$ cat config.mk
export PLATFORM = asap7
export DESIGN_NAME = mult_div_unit
export DESIGN_NICKNAME = d
export VERILOG_FILES = /design/src/rtl/mult_div_unit.sv
export SDC_FILE = /design/constraint.sdc
export NUM_CORES = 1
export LEC_CHECK = 0
export BUFFER_PORTS_ARGS = -buffer_cell BUFx2_ASAP7_75t_R
export CAP_MARGIN = 20
export CORE_MARGIN = 1.2
export CORE_UTILIZATION = 55
export CORNER = WC
export CTS_BUF_LIST = BUFx2_ASAP7_75t_R
export DETAILED_ROUTE_END_ITERATION = 7
export PLACE_DENSITY = 0.81
export SLEW_MARGIN = 20
export SYNTH_ARGS = -nofsm -noshare
export SYNTH_HDL_FRONTEND = slang
export SYNTH_SLANG_ARGS = --single-unit
$ cat constraint.sdc
# times in ps, capacitances in fF
create_clock -name clk -period 913 [get_ports clk]
set_input_delay 136.95 -clock clk [delete_from_list [all_inputs] [get_ports clk]]
set_output_delay 136.95 -clock clk [all_outputs]
set_load 0.5 [all_outputs]
$ cat src/rtl/mult_div_unit.sv
// Iterative multiply/divide unit with HI/LO result registers.
// Multiplies by shift-add and divides by restoring division, one bit per cycle.
module mult_div_unit #(
  parameter int WIDTH = 32
) (
  input  logic             clk,
  input  logic             resetN,
  input  logic             start,
  input  logic [1:0]       opCode,
  input  logic [WIDTH-1:0] operand1,
  input  logic [WIDTH-1:0] operand2,
  input  logic             writeHi,
  input  logic             writeLo,
  input  logic [WIDTH-1:0] writeData,
  output logic             busy,
  output logic             done,
  output logic             divByZero,
  output logic [WIDTH-1:0] hi,
  output logic [WIDTH-1:0] lo
);

  localparam int CW = $clog2(WIDTH + 1);

  typedef enum logic [1:0] {IDLE, RUN, FIX} state_t;

  state_t               r_state;
  logic                 r_isDiv;
  logic                 r_negRes;
  logic                 r_negRem;
  logic                 r_divZero;
  logic [WIDTH-1:0]     r_opnd1;
  logic [WIDTH-1:0]     r_m;
  logic [2*WIDTH-1:0]   r_acc;
  logic [CW-1:0]        r_count;
  logic                 r_busy;
  logic                 r_done;
  logic                 r_dbz;
  logic [WIDTH-1:0]     r_hi;
  logic [WIDTH-1:0]     r_lo;

  logic                 w_isDiv;
  logic                 w_neg1;
  logic                 w_neg2;
  logic [WIDTH-1:0]     w_mag1;
  logic [WIDTH-1:0]     w_mag2;
  logic [WIDTH:0]       w_addSum;
  logic [WIDTH:0]       w_remShift;
  logic [WIDTH:0]       w_diff;
  logic [2*WIDTH-1:0]   w_stepAcc;
  logic [2*WIDTH-1:0]   w_prod;
  logic [WIDTH-1:0]     w_quo;
  logic [WIDTH-1:0]     w_rem;

  assign w_isDiv = opCode[1];
  assign w_neg1  = ~opCode[0] & operand1[WIDTH-1];
  assign w_neg2  = ~opCode[0] & operand2[WIDTH-1];
  assign w_mag1  = w_neg1 ? -operand1 : operand1;
  assign w_mag2  = w_neg2 ? -operand2 : operand2;

  // Multiply: upper half accumulates the multiplicand, the whole pair shifts right.
  assign w_addSum = r_acc[0] ? ({1'b0, r_acc[2*WIDTH-1:WIDTH]} + {1'b0, r_m})
                             : {1'b0, r_acc[2*WIDTH-1:WIDTH]};

  // Divide: remainder in the upper half, dividend shifts out as quotient shifts in.
  assign w_remShift = r_acc[2*WIDTH-1:WIDTH-1];
  assign w_diff     = w_remShift - {1'b0, r_m};

  assign w_stepAcc = !r_isDiv  ? {w_addSum, r_acc[WIDTH-1:1]} :
                     w_diff[WIDTH] ? {w_remShift[WIDTH-1:0], r_acc[WIDTH-2:0], 1'b0}
                                   : {w_diff[WIDTH-1:0], r_acc[WIDTH-2:0], 1'b1};

  assign w_prod = r_negRes ? -r_acc : r_acc;
  assign w_quo  = r_negRes ? -r_acc[WIDTH-1:0] : r_acc[WIDTH-1:0];
  assign w_rem  = r_negRem ? -r_acc[2*WIDTH-1:WIDTH] : r_acc[2*WIDTH-1:WIDTH];

  always_ff @(posedge clk or negedge resetN) begin
    if (!resetN) begin
      r_state   <= IDLE;
      r_isDiv   <= 1'b0;
      r_negRes  <= 1'b0;
      r_negRem  <= 1'b0;
      r_divZero <= 1'b0;
      r_opnd1   <= '0;
      r_m       <= '0;
      r_acc     <= '0;
      r_count   <= '0;
      r_busy    <= 1'b0;
      r_done    <= 1'b0;
      r_dbz     <= 1'b0;
      r_hi      <= '0;
      r_lo      <= '0;
    end else begin
      r_done <= 1'b0;
      case (r_state)
        IDLE: begin
          if (start) begin
            r_isDiv   <= w_isDiv;
            r_negRes  <= w_neg1 ^ w_neg2;
            r_negRem  <= w_neg1;
            r_divZero <= w_isDiv && (operand2 == '0);
            r_opnd1   <= operand1;
            r_m       <= w_isDiv ? w_mag2 : w_mag1;
            r_acc     <= {{WIDTH{1'b0}}, (w_isDiv ? w_mag1 : w_mag2)};
            r_count   <= CW'(WIDTH);
            r_busy    <= 1'b1;
            r_state   <= (w_isDiv && (operand2 == '0)) ? FIX : RUN;
          end else begin
            if (writeHi) r_hi <= writeData;
            if (writeLo) r_lo <= writeData;
          end
        end
        RUN: begin
          r_acc   <= w_stepAcc;
          r_count <= r_count - CW'(1);
          if (r_count == CW'(1)) r_state <= FIX;
        end
        FIX: begin
          if (r_divZero) begin
            r_hi  <= r_opnd1;
            r_lo  <= '1;
            r_dbz <= 1'b1;
          end else if (r_isDiv) begin
            r_hi  <= w_rem;
            r_lo  <= w_quo;
            r_dbz <= 1'b0;
          end else begin
            r_hi  <= w_prod[2*WIDTH-1:WIDTH];
            r_lo  <= w_prod[WIDTH-1:0];
            r_dbz <= 1'b0;
          end
          r_busy  <= 1'b0;
          r_done  <= 1'b1;
          r_state <= IDLE;
        end
        default: r_state <= IDLE;
      endcase
    end
  end

  assign busy      = r_busy;
  assign done      = r_done;
  assign divByZero = r_dbz;
  assign hi        = r_hi;
  assign lo        = r_lo;

endmodule

; ---- Word level (Yosys, flattened, before mapping)
; Index checks and enable logic that the tools add are counted.
[classes]
add_sub_neg = 8
n_eq_ne = 8
muxes = 32
bitwise = 4
n_reduce_logical = 11
[op_table]
columns = cell, n
row1 = $mux 32, 14
row2 = $mux 64, 4
row3 = $neg 32->32, 4
row4 = $pmux 32 s2, 2
row5 = $pmux 64 s2, 1
row6 = $neg 64->64, 1
row7 = $add 32x32->33, 1
row8 = $mux 33, 1
row9 = $sub 33x32->33, 1
row10 = $logic_not 32->1, 1
row11 = $pmux 6 s2, 1
row12 = $ne 2x2->1 const B, 5
row13 = $reduce_and 2->1, 4
row14 = $eq 6x1->1 const B, 1
row15 = $mux 2, 3
row16 = $mux 6, 1
row17 = $reduce_and 3->1, 2
row18 = $sub 6x1->6 const B, 1
row19 = $pmux 2 s2, 1
row20 = $reduce_bool 2->1, 2
row21 = $mux 1, 3
row22 = $and 1x1->1, 2
row23 = $eq 2x1->1 const B, 1
row24 = $eq 2x2->1 const B, 1
row25 = 5 further kinds, 5
[totals]
reg_bits = 207
in_bits = 103
out_inout_bits = 67
elab_cells = 77

; ---- Logic depth before layout (Yosys ltp)
; Gate-level depths: netlist of the first run.
[logic_depth]
word_depth = 6
mapped_depth = 14
depth_no_buf = 12

; ---- Worst setup path before layout of the first run
; Ideal clock, no wire load.
[synth_timing]
path_kind = register to register
start = register r_acc[32]
end = register r_acc[59]
setup_time_ps = 34.0
arrival_ps = 705.8
required_time_ps = 879.0
setup_slack_ps = 173.2
path_stages_with_launch = 14
n_path_buf = 1
synth_period_minus_slack_ps = 739.8
cell_sequence = DFFASRHQNx1 BUFx2 NOR2x1 FAx1 MAJx2 OA21x2 OA31x2 OA33x2 OA211x2 OA31x2 OA22x2 OR5x1 OAI21x1 OA21x2
[synth_between]
elab_chain_cells = 4
word_cells_on_any_way = 6
cone_classes = add/sub (2) / mux (4)
[synth_lines]
columns = item, line_no
row1 = "start, declared", 33  ; logic [2*WIDTH-1:0] r_acc;
row2 = "start signal, assigned", 103  ; r_acc <= {{WIDTH{1'b0}}, (w_isDiv ? w_mag1 : w_mag2)};
row3 = "start signal, assigned", 113  ; r_acc <= w_stepAcc;
row4 = $sub 33x32->33 / $add 32x32->33 (equally long branches), "66, 61"
row5 = $mux 64 / $mux 33 (equally long branches), "69, 61"
row6 = $mux 64 *, 68  ; assign w_stepAcc = !r_isDiv ? {w_addSum, r_acc[WIDTH-1:1]} :
row7 = $pmux 64 s2 *, 94  ; case (r_state)
; Mark *: on every way between the ends. The rest lies on a longest branch, timed or not.
; A chain may end at the register's enable or synchronous reset.

; ---- Worst setup path in the final report of the first run
[layout_timing]
start = register r_m[0]
end = register r_acc[53]
[layout_between]
elab_chain_cells = 4
word_cells_on_any_way = 6
cone_classes = add/sub (2) / mux (4)
[layout_lines]
columns = item, line_no
row1 = "start, declared", 32  ; logic [WIDTH-1:0] r_m;
row2 = "start signal, assigned", 102  ; r_m <= w_isDiv ? w_mag2 : w_mag1;
row3 = $sub 33x32->33 / $add 32x32->33 (equally long branches), "66, 61"
row4 = $mux 64 / $mux 33 (equally long branches), "69, 61"
row5 = $mux 64 *, 68
row6 = $pmux 64 s2 *, 94
; Marked as above.

==> summary.txt, run 1 <==
Floorplan
  • Chip width: 26.0 um
  • Area of the placeable core: 545 um2
  • Number of top-level design ports: 170
  • Number of placement rows: 86
  • Total die area: 674 um2
  • Die height: 26.0 um
  • Starting utilization of the core area: 0.560

Global route
  • Global-route wire length before repair: about 13000 um
  • Via count of the first global-routing pass: 22000
  • GRT overflow: 0
  • Largest net degree at the start of global routing: 82
  • Global Route Usage Sum: 0.153

Route
  • Routed length on M2: 2770 um
  • Post-route ant nets: 0
  • Count of routing violations after the opening detailed-route iteration: 768
  • Routed wirelength normalized by instance count: 3.02 um
  • Pre-Repair DR Iteration Count: 4
  • Detail Route M3 WL: about 4300 um
  • Total Wirelength: 8970 um
  • Routed wl M4: between 1500 and 2000 um
  • Via-per-instance ratio: between 8 and 9
  • Number of vias in the routed layout: between 20000 and 30000
  • DRC violation count after routing: 0

Hold path
  • Class of the worst hold path: input port to flop

Job
  • Max-capacitance violation count: 0

Critical path
  • Crit Reg-Reg Endpoint: r_acc[53]$_DFFE_PN0P_
  • Origin of the worst setup path: r_m[0]$_DFFE_PN0P_
  • Reg2reg start: r_m[0]$_DFFE_PN0P_
  • Critical path peak fanout: 18
  • Data arrival time of the critical path: 968 ps
  • Critical path type: flop to flop
  • Endpoint kind of the worst setup timing path: flop
  • CP endpoint: r_acc[53]$_DFFE_PN0P_
  • Cell count of the worst reg-to-reg path: 13
  • Worst Path Required: between 1000 and 1500 ps
  • Slack of the worst reg-to-reg path: between 90 and 100 ps
  • Worst setup SP type: flop

Timing
  • Final critical delay including setup and external delays: between 800 and 900 ps
  • RSZ-0062 raised after global routing: no
  • Fin Clk Skew: between 20 and 25 ps
  • Final setup violation count: 0
  • Max transition margin: 0.207
  • Hold violation count in the final report: 0
  • Number of pins exceeding their max-slew limit in the final report: 0
  • Achievable Freq: between 1000 and 1500 MHz
  • Setup TNS after final layout: 0 ps
  • Final critical-path share of the clock period: 0.894
  • Actual transition at the worst max-transition pin: about 250 ps

Clock network
  • Num CTS Buffers: 42
  • Root Buffer Master: BUFx2_ASAP7_75t_R
  • Setup bufs post-CTS: 0
  • Number of buffers between clock root and the deepest sink: 3
  • CTS clock-pin slew for the worst setup and hold paths: between 30 and 40 ps
  • H-tree levels: 2
  • CTS tree: done
  • Clock latency at the later pin of the worst-skew pair: 170 ps
  • Clk sink count: 207

Yosys
  • Mapped Avg Cell Area: 0.125 um2
  • Cell area after synthesis: 305 um2
  • Top FF cell, synth: DFFASRHQNx1_ASAP7_75t_R
  • Post-synth cell types: 41
  • Number of cells produced by synthesis: 2436
  • Most used standard cells in the synthesized netlist: AO21x1_ASAP7_75t_R (313), XNOR2x2_ASAP7_75t_R (218), DFFASRHQNx1_ASAP7_75t_R (207)
  • Share of async-settable or async-resettable flops after synthesis: 1.00
  • Sequential cell area fraction in the yosys report: 0.257
  • Largest cells by area after synthesis: DFFASRHQNx1_ASAP7_75t_R (26%), XNOR2x2_ASAP7_75t_R (11%), AO21x1_ASAP7_75t_R (9.0%)
  • Library cell with the highest instance count after synthesis: AO21x1_ASAP7_75t_R
  • Post-synthesis cell type with the largest combined area: DFFASRHQNx1_ASAP7_75t_R
  • Warning count from the yosys run: 1
  • Area fraction of the dominant cell type after synthesis: 0.257
  • Number of flip-flops and latches in the synthesized netlist: 207

Power
  • Internal power summed over all cells: roughly 1200 uW
  • Leakage power total: 3.36 uW
  • Max VDD drop: around 0.0021 V
  • Sw Share: 0.443
  • Sw Pwr: 982 uW
  • Power density over cell area: 6680 mW/mm2
  • Clock group share of total power: 0.065
  • Share of total power in combinational logic: 0.714
  • Flop pwr share: 0.221

Status
  • Run status: completed

Final layout
  • Combined area of the multi-input logic cells: 204 um2
  • Fraction of layout instances using a drive strength above 1: 0.439
  • Layout filler cell count: about 2700
  • Combined flip-flop and latch cell area: 78.5 um2
  • Area growth from synthesis to layout: 8.71%
  • Number of nets at the end of the flow: roughly 2900
  • # diodes: 0
  • Final cell area excluding filler cells: 332 um2

Placed design
  • Area post-placement: 323 um2
  • DP Wirelength: 6920 um
  • Count of input and output buffers: roughly 170
  • Final GP Congestion: 0.641
## flip-flops by register name, summed over array words and instances, names as in the netlist, 2 cells and up
name and flops:
hi 32, lo 32, r_count 6, r_opnd1 32
r_acc 64, r_state 2, r_m 32
## through the flow
| step | util | total power (uW) | worst slack, ps | hold slack (ps) | std cells |
|---|---|---|---|---|---|
| floorplan | - | 1800 | 173 | 79.0 | 2642 |
| global placement | 0.592 | 2020 | 133 | 82.9 | 2853 |
| detailed placement | 0.593 | 2040 | 120 | 84.7 | 2855 |
| CTS | 0.603 | 2180 | 106 | 0.682 | 2933 |
| global route | 0.609 | 2270 | 82.2 | 0.228 | 2967 |
| finish | 0.609 | 2220 | 97.0 | 14.5 | 2967 |
## worst max-delay path: stages, from the launching register on
cell and delay [ps]:
DFFASRHQNx1_ASAP7_75t_R 126, INVx1_ASAP7_75t_R 43, AND2x2_ASAP7_75t_R 43, FAx1_ASAP7_75t_R 37, MAJx2_ASAP7_75t_R 58, OA211x2_ASAP7_75t_R 57, OAI21x1_ASAP7_75t_R 32, AO31x2_ASAP7_75t_R 41
AND3x1_ASAP7_75t_R 55, OR2x2_ASAP7_75t_R 83, BUFx3_ASAP7_75t_R 68, AND2x2_ASAP7_75t_R 39, XNOR2x2_ASAP7_75t_R 52, AO222x2_ASAP7_75t_R 63
## cells by family after synthesis
kind of cell               Yosys count  share of synthesized area
AOI/OAI and AO/OA                  799                      0.289
other                                1                   0.000143
xor gates and xnor gates           282                      0.148
and+or+nand+nor                    715                      0.213
DFF                                207                      0.257
buffers and inverters              390                     0.0749
adders and majority gates           42                     0.0185
## power by group through the flow
stage                     clock network, uW  registers, uW  logic (uW)
after floorplan                           0            419        1380
after global placement                    0            488        1530
after detailed placement                  0            492        1540
after CTS                               141            486        1550
after global routing                    150            496        1620
final                                   143            490        1580
## layout by cell type (no fill, tap or decap), types with 64 or more instances in the layout
master	synthesis	final
NOR2x1_ASAP7_75t_R	90	90
XOR2x2_ASAP7_75t_R	64	64
BUFx2_ASAP7_75t_R	195	312
TIEHIx1_ASAP7_75t_R	1	207
OR3x1_ASAP7_75t_R	66	66
DFFASRHQNx1_ASAP7_75t_R	207	207
XNOR2x2_ASAP7_75t_R	218	218
NAND2x1_ASAP7_75t_R	145	145
AND2x2_ASAP7_75t_R	161	161
AND3x1_ASAP7_75t_R	78	78
INVx1_ASAP7_75t_R	192	188
OR2x2_ASAP7_75t_R	71	71
OA21x2_ASAP7_75t_R	138	138
OA211x2_ASAP7_75t_R	128	128
AO21x1_ASAP7_75t_R	313	312
## worst min path at each step
| stage | startpoint | endpoint | slack (ps) | cells past startpoint |
|---|---|---|---|---|
| 6_report | operand1[3] | r_opnd1[3]$_DFFE_PN0P_ | 14 | 2 |
| 5_1_grt | operand1[3] | r_opnd1[3]$_DFFE_PN0P_ | 0.2 | 2 |
| 4_1_cts | resetN | r_opnd1[2]$_DFFE_PN0P_ | 0.7 | 2 |
| 3_5_place_dp | lo[9]$_DFFE_PN0P_ | lo[9]$_DFFE_PN0P_ | 85 | 1 |
| 3_3_place_gp | hi[2]$_DFFE_PN0P_ | hi[2]$_DFFE_PN0P_ | 83 | 1 |
| 2_1_floorplan | hi[0]$_DFFE_PN0P_ | hi[0]$_DFFE_PN0P_ | 79 | 1 |
## final cells by class
class,instances,share of cell area
multi-input cells,1838,0.615
flip-flops and latches,207,0.236
repair buffers,276,0.0653
tie cells,207,0.0273
inverters,192,0.0256
well taps,172,0.0151
clock buffers,54,0.0119
clock inverters,21,0.00400
## repair_timing
action,in CTS,in global routing
hold buffers,3,30
hold endpoints to repair,43,53
gates resized for setup,0,0
setup endpoints to repair,0,0
## layer usage
metal,part of all wire,global-route usage,vias to the layer above
M2,0.31,0.357,14200
M5,0.030,0.0293,8
M1,-,-,8970
M3,0.48,0.305,2827
M6,0.0011,0,0
M4,0.18,0.0597,252
M7,0,0,-
Note: power is estimated with default switching activity, not from simulation.
==> run 2, diff against run 1 <==
--- a/config.mk
+++ b/config.mk
@@ -10,7 +10,7 @@
 export CORE_MARGIN = 1.2
 export CORE_UTILIZATION = 55
 export CORNER = WC
-export CTS_BUF_LIST = BUFx2_ASAP7_75t_R
+export CTS_BUF_LIST = BUFx8_ASAP7_75t_R
 export DETAILED_ROUTE_END_ITERATION = 7
 export PLACE_DENSITY = 0.81
 export SLEW_MARGIN = 20
==> run 2 against run 1 <==
Die area stayed put. Core utilization is 0.13 points lower. Design area is 0.21% lower. Hold slack better by 0.48 ps. Clock skew is 15 ps lower. Sequential power hardly changed. Via count is 1.4% lower. Clock power is 33% higher. Global-route usage is 0.063 points lower. Fmax is 1.0% higher. Sequential share of layout area hardly changed.
==> summary.txt, run 2 (same netlist as run 1, synthesis figures left out) <==
Status
  • Run status: completed

Power
  • Power density over cell area: 6820 mW/mm2 (+2.2%)
  • Leakage power total: 3.39 uW (+0.82%)
  • Overall power: 2260 uW (+2.0%)
  • Max VDD drop: 0.00220 V (+2.3%)

Timing
  • Final setup violation count: 0 (unchanged)
  • Hold violation count in the final report: 0 (unchanged)
  • Max transition margin: 0.206 (-0.00103)
  • Final critical delay including setup and external delays: 808 ps (-8.27 ps)
  • Number of pins exceeding their max-slew limit in the final report: 0 (unchanged)
  • Actual transition at the worst max-transition pin: 254 ps (+0.329 ps)
  • RSZ-0062 raised after global routing: no
  • Setup TNS after final layout: 0 ps (unchanged)
  • Achievable Freq: 1240 MHz (+1.0%)
  • Fin Clk Skew: 8.66 ps (-15.5 ps)
  • Setup slack of the critical path after layout: 105 ps (+8.27 ps)
  • Final critical-path share of the clock period: 0.885 (-0.00906)

Route
  • Post-route ant nets: 0 (unchanged)
  • Routed wirelength normalized by instance count: 3.07 um (+1.6%)
  • Count of routing violations after the opening detailed-route iteration: 758 (-1.3%)
  • Pre-Repair DR Iteration Count: 4 (unchanged)
  • Number of vias in the routed layout: 25900 (-1.4%)
  • Total Wirelength: 8930 um (-0.47%)
  • DRC violation count after routing: 0 (unchanged)
  • Via-per-instance ratio: 8.90 (+0.64%)

Final layout
  • Register with the most flip-flops: r_acc
  • Leading cell types in the layout, fill and taps excluded: AO21x1_ASAP7_75t_R (312), BUFx2_ASAP7_75t_R (225), XNOR2x2_ASAP7_75t_R (218)
  • # diodes: 0 (unchanged)
  • Area growth from synthesis to layout: 8.49%
  • Layout filler cell count: 2748 (+0.92%)
  • Post-layout instance count excluding filler cells: 2907 (-2.0%)
  • Layout Utilization: 0.608 (-0.00126)
  • Number of nets at the end of the flow: 2822 (-1.6%)
  • Flip-flop count of the largest register after layout: 64 (unchanged)
  • Fraction of layout instances using a drive strength above 1: 0.425 (-0.0141)
  • Leading cell type in the layout, fill and taps excluded: AO21x1_ASAP7_75t_R

Clock network
  • CTS clock-pin slew for the worst setup and hold paths: 22 ps (-16 ps)
  • Root Buffer Master: BUFx8_ASAP7_75t_R
  • Number of buffers between clock root and the deepest sink: 3 (unchanged)
  • Setup bufs post-CTS: 0 (unchanged)
  • H-tree levels: 1 (-1)
  • Clock latency at the later pin of the worst-skew pair: 125 ps (-45 ps)
  • Hold-fix buffer count after cts: 0 (-3)
  • Clk sink count: 207 (unchanged)
  • CTS tree: done
  • PostCTS Resize Cnt: 0 (unchanged)
  • Num CTS Buffers: 28 (-33%)

Floorplan
  • Die height: 26.0 um (unchanged)
  • Total die area: 674 um2 (unchanged)
  • Area of the placeable core: 545 um2 (unchanged)
  • Starting utilization of the core area: 0.560 (unchanged)
  • Number of placement rows: 86 (unchanged)
  • Chip width: 26.0 um (unchanged)
  • Number of top-level design ports: 170 (unchanged)

Critical path
  • Critical path type: flop to flop
  • Cell count of the worst reg-to-reg path: 13 (unchanged)
  • Reg2reg start: r_m[0]$_DFFE_PN0P_
  • Endpoint kind of the worst setup timing path: flop
  • Slack of the worst reg-to-reg path: 105 ps (+8 ps)
  • Critical path peak fanout: 18 (unchanged)
  • Worst setup SP type: flop
  • Worst Path Required: 1026 ps (-38 ps)
  • Crit Reg-Reg Endpoint: r_acc[37]$_DFFE_PN0P_
  • Data arrival time of the critical path: 921 ps (-47 ps)

Global route
  • Global-route wire length before repair: 13000 um (about the same)
  • Global Route Usage Sum: 0.153 (-0.000631)
  • GRT overflow: 0 (unchanged)
  • Largest net degree at the start of global routing: 82 (unchanged)
  • Via count of the first global-routing pass: 21800 (-0.77%)

Placed design
  • Count of input and output buffers: 169 (unchanged)
  • DP Wirelength: 6920 um (unchanged)
  • Post-placement cell count: 2855 (unchanged)
  • Setup slack at placement: 120 ps (unchanged)
  • Final GP Congestion: 0.641 (unchanged)

Job
  • Max-capacitance violation count: 0 (unchanged)

Hold path
  • Class of the worst hold path: input port to async pin
run 2: changes by cell type in the layout (fill, tap and decap cells not counted), sizes merged:
cell / delta
INV: -9
BUF: -51
run 2: power breakdown:
group	total (uW)	internal, uW	switching [uW]
clock	190	106	83.8
sequential	492	354	138
combinational	1580	827	749
total	2260	1290	971
run 2: metal layers:
layer,wire length (um),global-route usage
M5,270,0.0282
M2,2790,0.362
M4,1630,0.0539
M7,0,0
M6,1,0
M3,4240,0.303
run 2: worst max-delay path by stage:
stage | from | end | slack [ps] | cells past startpoint
floorplan | r_acc[32]$_DFFE_PN0P_ | r_acc[59]$_DFFE_PN0P_ | 173 | 13
global route | r_m[0]$_DFFE_PN0P_ | r_acc[37]$_DFFE_PN0P_ | 90 | 13
detailed placement | r_m[0]$_DFFE_PN0P_ | r_acc[37]$_DFFE_PN0P_ | 120 | 13
finish | r_m[0]$_DFFE_PN0P_ | r_acc[37]$_DFFE_PN0P_ | 105 | 13
CTS | r_m[0]$_DFFE_PN0P_ | r_acc[60]$_DFFE_PN0P_ | 113 | 13
global placement | r_m[0]$_DFFE_PN0P_ | r_acc[37]$_DFFE_PN0P_ | 133 | 13
run 2: worst max-delay path: stages (launching register included):
cell                     delay [ps]
DFFASRHQNx1_ASAP7_75t_R         120
INVx1_ASAP7_75t_R                43
AND2x2_ASAP7_75t_R               43
FAx1_ASAP7_75t_R                 37
MAJx2_ASAP7_75t_R                58
OA211x2_ASAP7_75t_R              57
OAI21x1_ASAP7_75t_R              32
AO31x2_ASAP7_75t_R               41
AND3x1_ASAP7_75t_R               55
OR2x2_ASAP7_75t_R                84
BUFx2_ASAP7_75t_R                67
OA21x2_ASAP7_75t_R               40
XNOR2x2_ASAP7_75t_R              52
AO222x2_ASAP7_75t_R              63
run 2: final cells by class:
class | instances | area [um2] | area share
clock buffers | 36 | 6.30 | 0.0190
clock inverters | 12 | 0.685 | 0.00207
inverters | 192 | 8.49 | 0.0256
multi-input cells | 1838 | 204 | 0.616
flip-flops and latches | 207 | 78.5 | 0.237
well taps | 172 | 5.02 | 0.0151
tie cells | 207 | 9.05 | 0.0273
repair buffers | 243 | 19.3 | 0.0582
run 2: per-stage QoR:
step / hold WS [ps] / instance area (um2)
floorplan: 79.0 / 314
global placement: 82.9 / 323
detailed placement: 84.7 / 323
CTS: 25.3 / 330
global route: 7.22 / 331
finish: 15.0 / 331
==> run 3, diff against run 2 <==
--- a/config.mk
+++ b/config.mk
@@ -12,7 +12,8 @@
 export CORNER = WC
 export CTS_BUF_LIST = BUFx8_ASAP7_75t_R
 export DETAILED_ROUTE_END_ITERATION = 7
-export PLACE_DENSITY = 0.81
+export PLACE_DENSITY = 0.78
+export REMOVE_ABC_BUFFERS = 1
 export SLEW_MARGIN = 20
 export SYNTH_ARGS = -nofsm -noshare
 export SYNTH_HDL_FRONTEND = slang
==> run 3 against run 2 <==
Sequential cell count did not move. Clock skew grew 1.1 ps. Fmax fell by 2.2%. Global-route usage fell by 0.87 points. Largest cell class unchanged.
==> summary.txt, run 3 (same netlist as run 1, synthesis figures left out) <==
Status
  • Run status: completed

Global route
  • Global Route Usage Sum: 0.144 (-0.00866)
  • Via count of the first global-routing pass: 22100 (+1.3%)
  • GRT overflow: 0 (unchanged)
  • Largest net degree at the start of global routing: 82 (unchanged)
  • Global-route wire length before repair: 12400 um (-4.2%)

Power
  • Internal power summed over all cells: 1290 uW (+0.13%)
  • Sw Pwr: 945 uW (-2.7%)
  • Sw Share: 0.422 (-0.00698)
  • Max VDD drop: 0.00233 V (+5.9%)
  • Flop pwr share: 0.214 (-0.004)
  • Power density over cell area: 6720 mW/mm2 (-1.5%)
  • Leakage power total: 3.42 uW (+0.96%)
  • Overall power: 2240 uW (-1.1%)
  • Share of total power in combinational logic: 0.705 (+0.007)
  • Clock group share of total power: 0.081 (-0.003)

Timing
  • Final critical delay including setup and external delays: 826 ps (+18.0 ps)
  • Achievable Freq: 1210 MHz (-2.2%)
  • Hold violation count in the final report: 0 (unchanged)
  • Setup TNS after final layout: 0 ps (unchanged)
  • RSZ-0062 raised after global routing: no
  • Final setup violation count: 0 (unchanged)
  • Final critical-path share of the clock period: 0.904 (+0.0197)
  • Max transition margin: 0.241 (+0.0350)
  • Fin Clk Skew: 9.80 ps (+1.14 ps)
  • Actual transition at the worst max-transition pin: 243 ps (-11.2 ps)
  • Number of pins exceeding their max-slew limit in the final report: 0 (unchanged)

Hold path
  • Class of the worst hold path: input port to async pin

Placed design
  • Final GP Congestion: 0.652 (+1.8%)
  • Count of input and output buffers: 169 (unchanged)
  • DP Wirelength: 6480 um (-6.4%)

Floorplan
  • Number of top-level design ports: 170 (unchanged)
  • Area of the placeable core: 545 um2 (unchanged)
  • Starting utilization of the core area: 0.560 (unchanged)
  • Die height: 26.0 um (unchanged)
  • Total die area: 674 um2 (unchanged)
  • Chip width: 26.0 um (unchanged)
  • Number of placement rows: 86 (unchanged)

Route
  • Pre-Repair DR Iteration Count: 4 (unchanged)
  • Total Wirelength: 8410 um (-5.8%)
  • DRC violation count after routing: 0 (unchanged)
  • Routed wirelength normalized by instance count: 2.87 um (-6.5%)
  • Post-route ant nets: 0 (unchanged)
  • Via-per-instance ratio: 8.69 (-2.4%)
  • Number of vias in the routed layout: 25400 (-1.7%)
  • Count of routing violations after the opening detailed-route iteration: 818 (+7.9%)

Final layout
  • # diodes: 0 (unchanged)
  • Register with the most flip-flops: r_acc
  • Flip-flop count of the largest register after layout: 64 (unchanged)
  • Leading cell types in the layout, fill and taps excluded: AO21x1_ASAP7_75t_R (312), BUFx2_ASAP7_75t_R (240), XNOR2x2_ASAP7_75t_R (218)
  • Number of nets at the end of the flow: 2847 (+0.89%)
  • Layout filler cell count: 2818 (+2.5%)
  • Fraction of layout instances using a drive strength above 1: 0.429 (+0.00402)
  • Layout Utilization: 0.610 (+0.00281)
  • Leading cell type in the layout, fill and taps excluded: AO21x1_ASAP7_75t_R
  • Area growth from synthesis to layout: 8.99%

Clock network
  • Setup bufs post-CTS: 0 (unchanged)
  • Num CTS Buffers: 28 (unchanged)
  • Hold-fix buffer count after cts: 0 (unchanged)
  • Root Buffer Master: BUFx8_ASAP7_75t_R
  • H-tree levels: 1 (unchanged)
  • PostCTS Resize Cnt: 0 (unchanged)
  • Clock latency at the later pin of the worst-skew pair: 125 ps (about the same)
  • CTS tree: done
  • Clk sink count: 207 (unchanged)
  • Number of buffers between clock root and the deepest sink: 3 (unchanged)
  • CTS clock-pin slew for the worst setup and hold paths: 23 ps (about the same)

Critical path
  • Data arrival time of the critical path: 940 ps (+19 ps)
  • Slowest cell on crit path: DFFASRHQNx1_ASAP7_75t_R
  • Sequence of cells on the critical path: INVx1, AND2x2, FAx1, MAJx2, OA211x2, OAI21x1, AO31x2, AND3x1, OR2x2, BUFx2, AND2x2, XNOR2x2, AO222x2
  • Endpoint kind of the worst setup timing path: flop
  • Worst setup SP type: flop
  • Critical path type: flop to flop
  • Peak per-stage delay on the critical path: 121 ps (about the same)
  • Crit-path most repeated cell: AND2x2_ASAP7_75t_R
  • Crit path buf inv count: 2 (unchanged)
  • Worst Path Required: 1027 ps (about the same)
  • Critical path peak fanout: 22 (+4)
  • Largest delay share family, worst path: simple AND/OR/NAND/NOR gates

Job
  • Max-capacitance violation count: 0 (unchanged)
run 3: cell types whose count changed in the layout (fill, tap and decap cells not counted), sizes merged:
cell / change
BUF: +23
INV: -2
run 3: worst paths after layout:
| path | slack (ps) | startpoint | depth (start not counted) | endpoint |
|---|---|---|---|---|
| setup / recovery | 87 | r_m[0]$_DFFE_PN0P_ | 13 | r_acc[48]$_DFFE_PN0P_ |
| hold / removal | 28 | resetN | 1 | hi[8]$_DFFE_PN0P_ |
| setup reg to reg | 87 | r_m[0]$_DFFE_PN0P_ | 13 | r_acc[48]$_DFFE_PN0P_ |
| hold reg to reg | 83 | hi[29]$_DFFE_PN0P_ | 1 | hi[29]$_DFFE_PN0P_ |
| max in group asynchronous | 650 | resetN | 3 | r_m[24]$_DFFE_PN0P_ |
| min in group clk | 49 | writeData[2] | 3 | hi[2]$_DFFE_PN0P_ |
run 3: area by class of cell:
type	count	area (um2)	area share
well taps	172	5.02	0.0151
clock inverters	10	0.539	0.00162
flip-flops and latches	207	78.5	0.236
multi-input cells	1838	204	0.613
clock buffers	34	5.95	0.0179
repair buffers	268	21.3	0.0640
tie cells	207	9.05	0.0272
inverters	192	8.49	0.0255
run 3: power groups by stage:
stage          logic, uW  registers, uW  clock network [uW]
2_1_floorplan       1240            512                   0
3_3_place_gp        1520            483                   0
3_5_place_dp        1540            482                   0
4_1_cts             1550            478                 180
5_1_grt             1630            485                 188
6_report            1580            479                 181
run 3: metal layers:
| layer | track usage | up-vias | routed length (um) |
|---|---|---|---|
| M1 | - | 8908 | - |
| M2 | 0.339 | 13900 | 2730 |
| M3 | 0.294 | 2396 | 4090 |
| M4 | 0.0362 | 270 | 1280 |
| M5 | 0.0332 | 6 | 298 |
| M6 | 0 | 0 | 10 |
| M7 | 0 | - | 0 |
run 3: metrics by stage:
stage / hold WS, ps / setup slack (ps) / area [um2] / cells
after floorplan: 79.0 / -141 / 300 / 2444
after CTS: 33.4 / 106 / 331 / 2919
after global routing: 25.6 / 66.7 / 333 / 2928
after global placement: 82.5 / 123 / 324 / 2872
after detailed placement: 83.0 / 109 / 325 / 2875
final: 28.5 / 87.3 / 333 / 2928
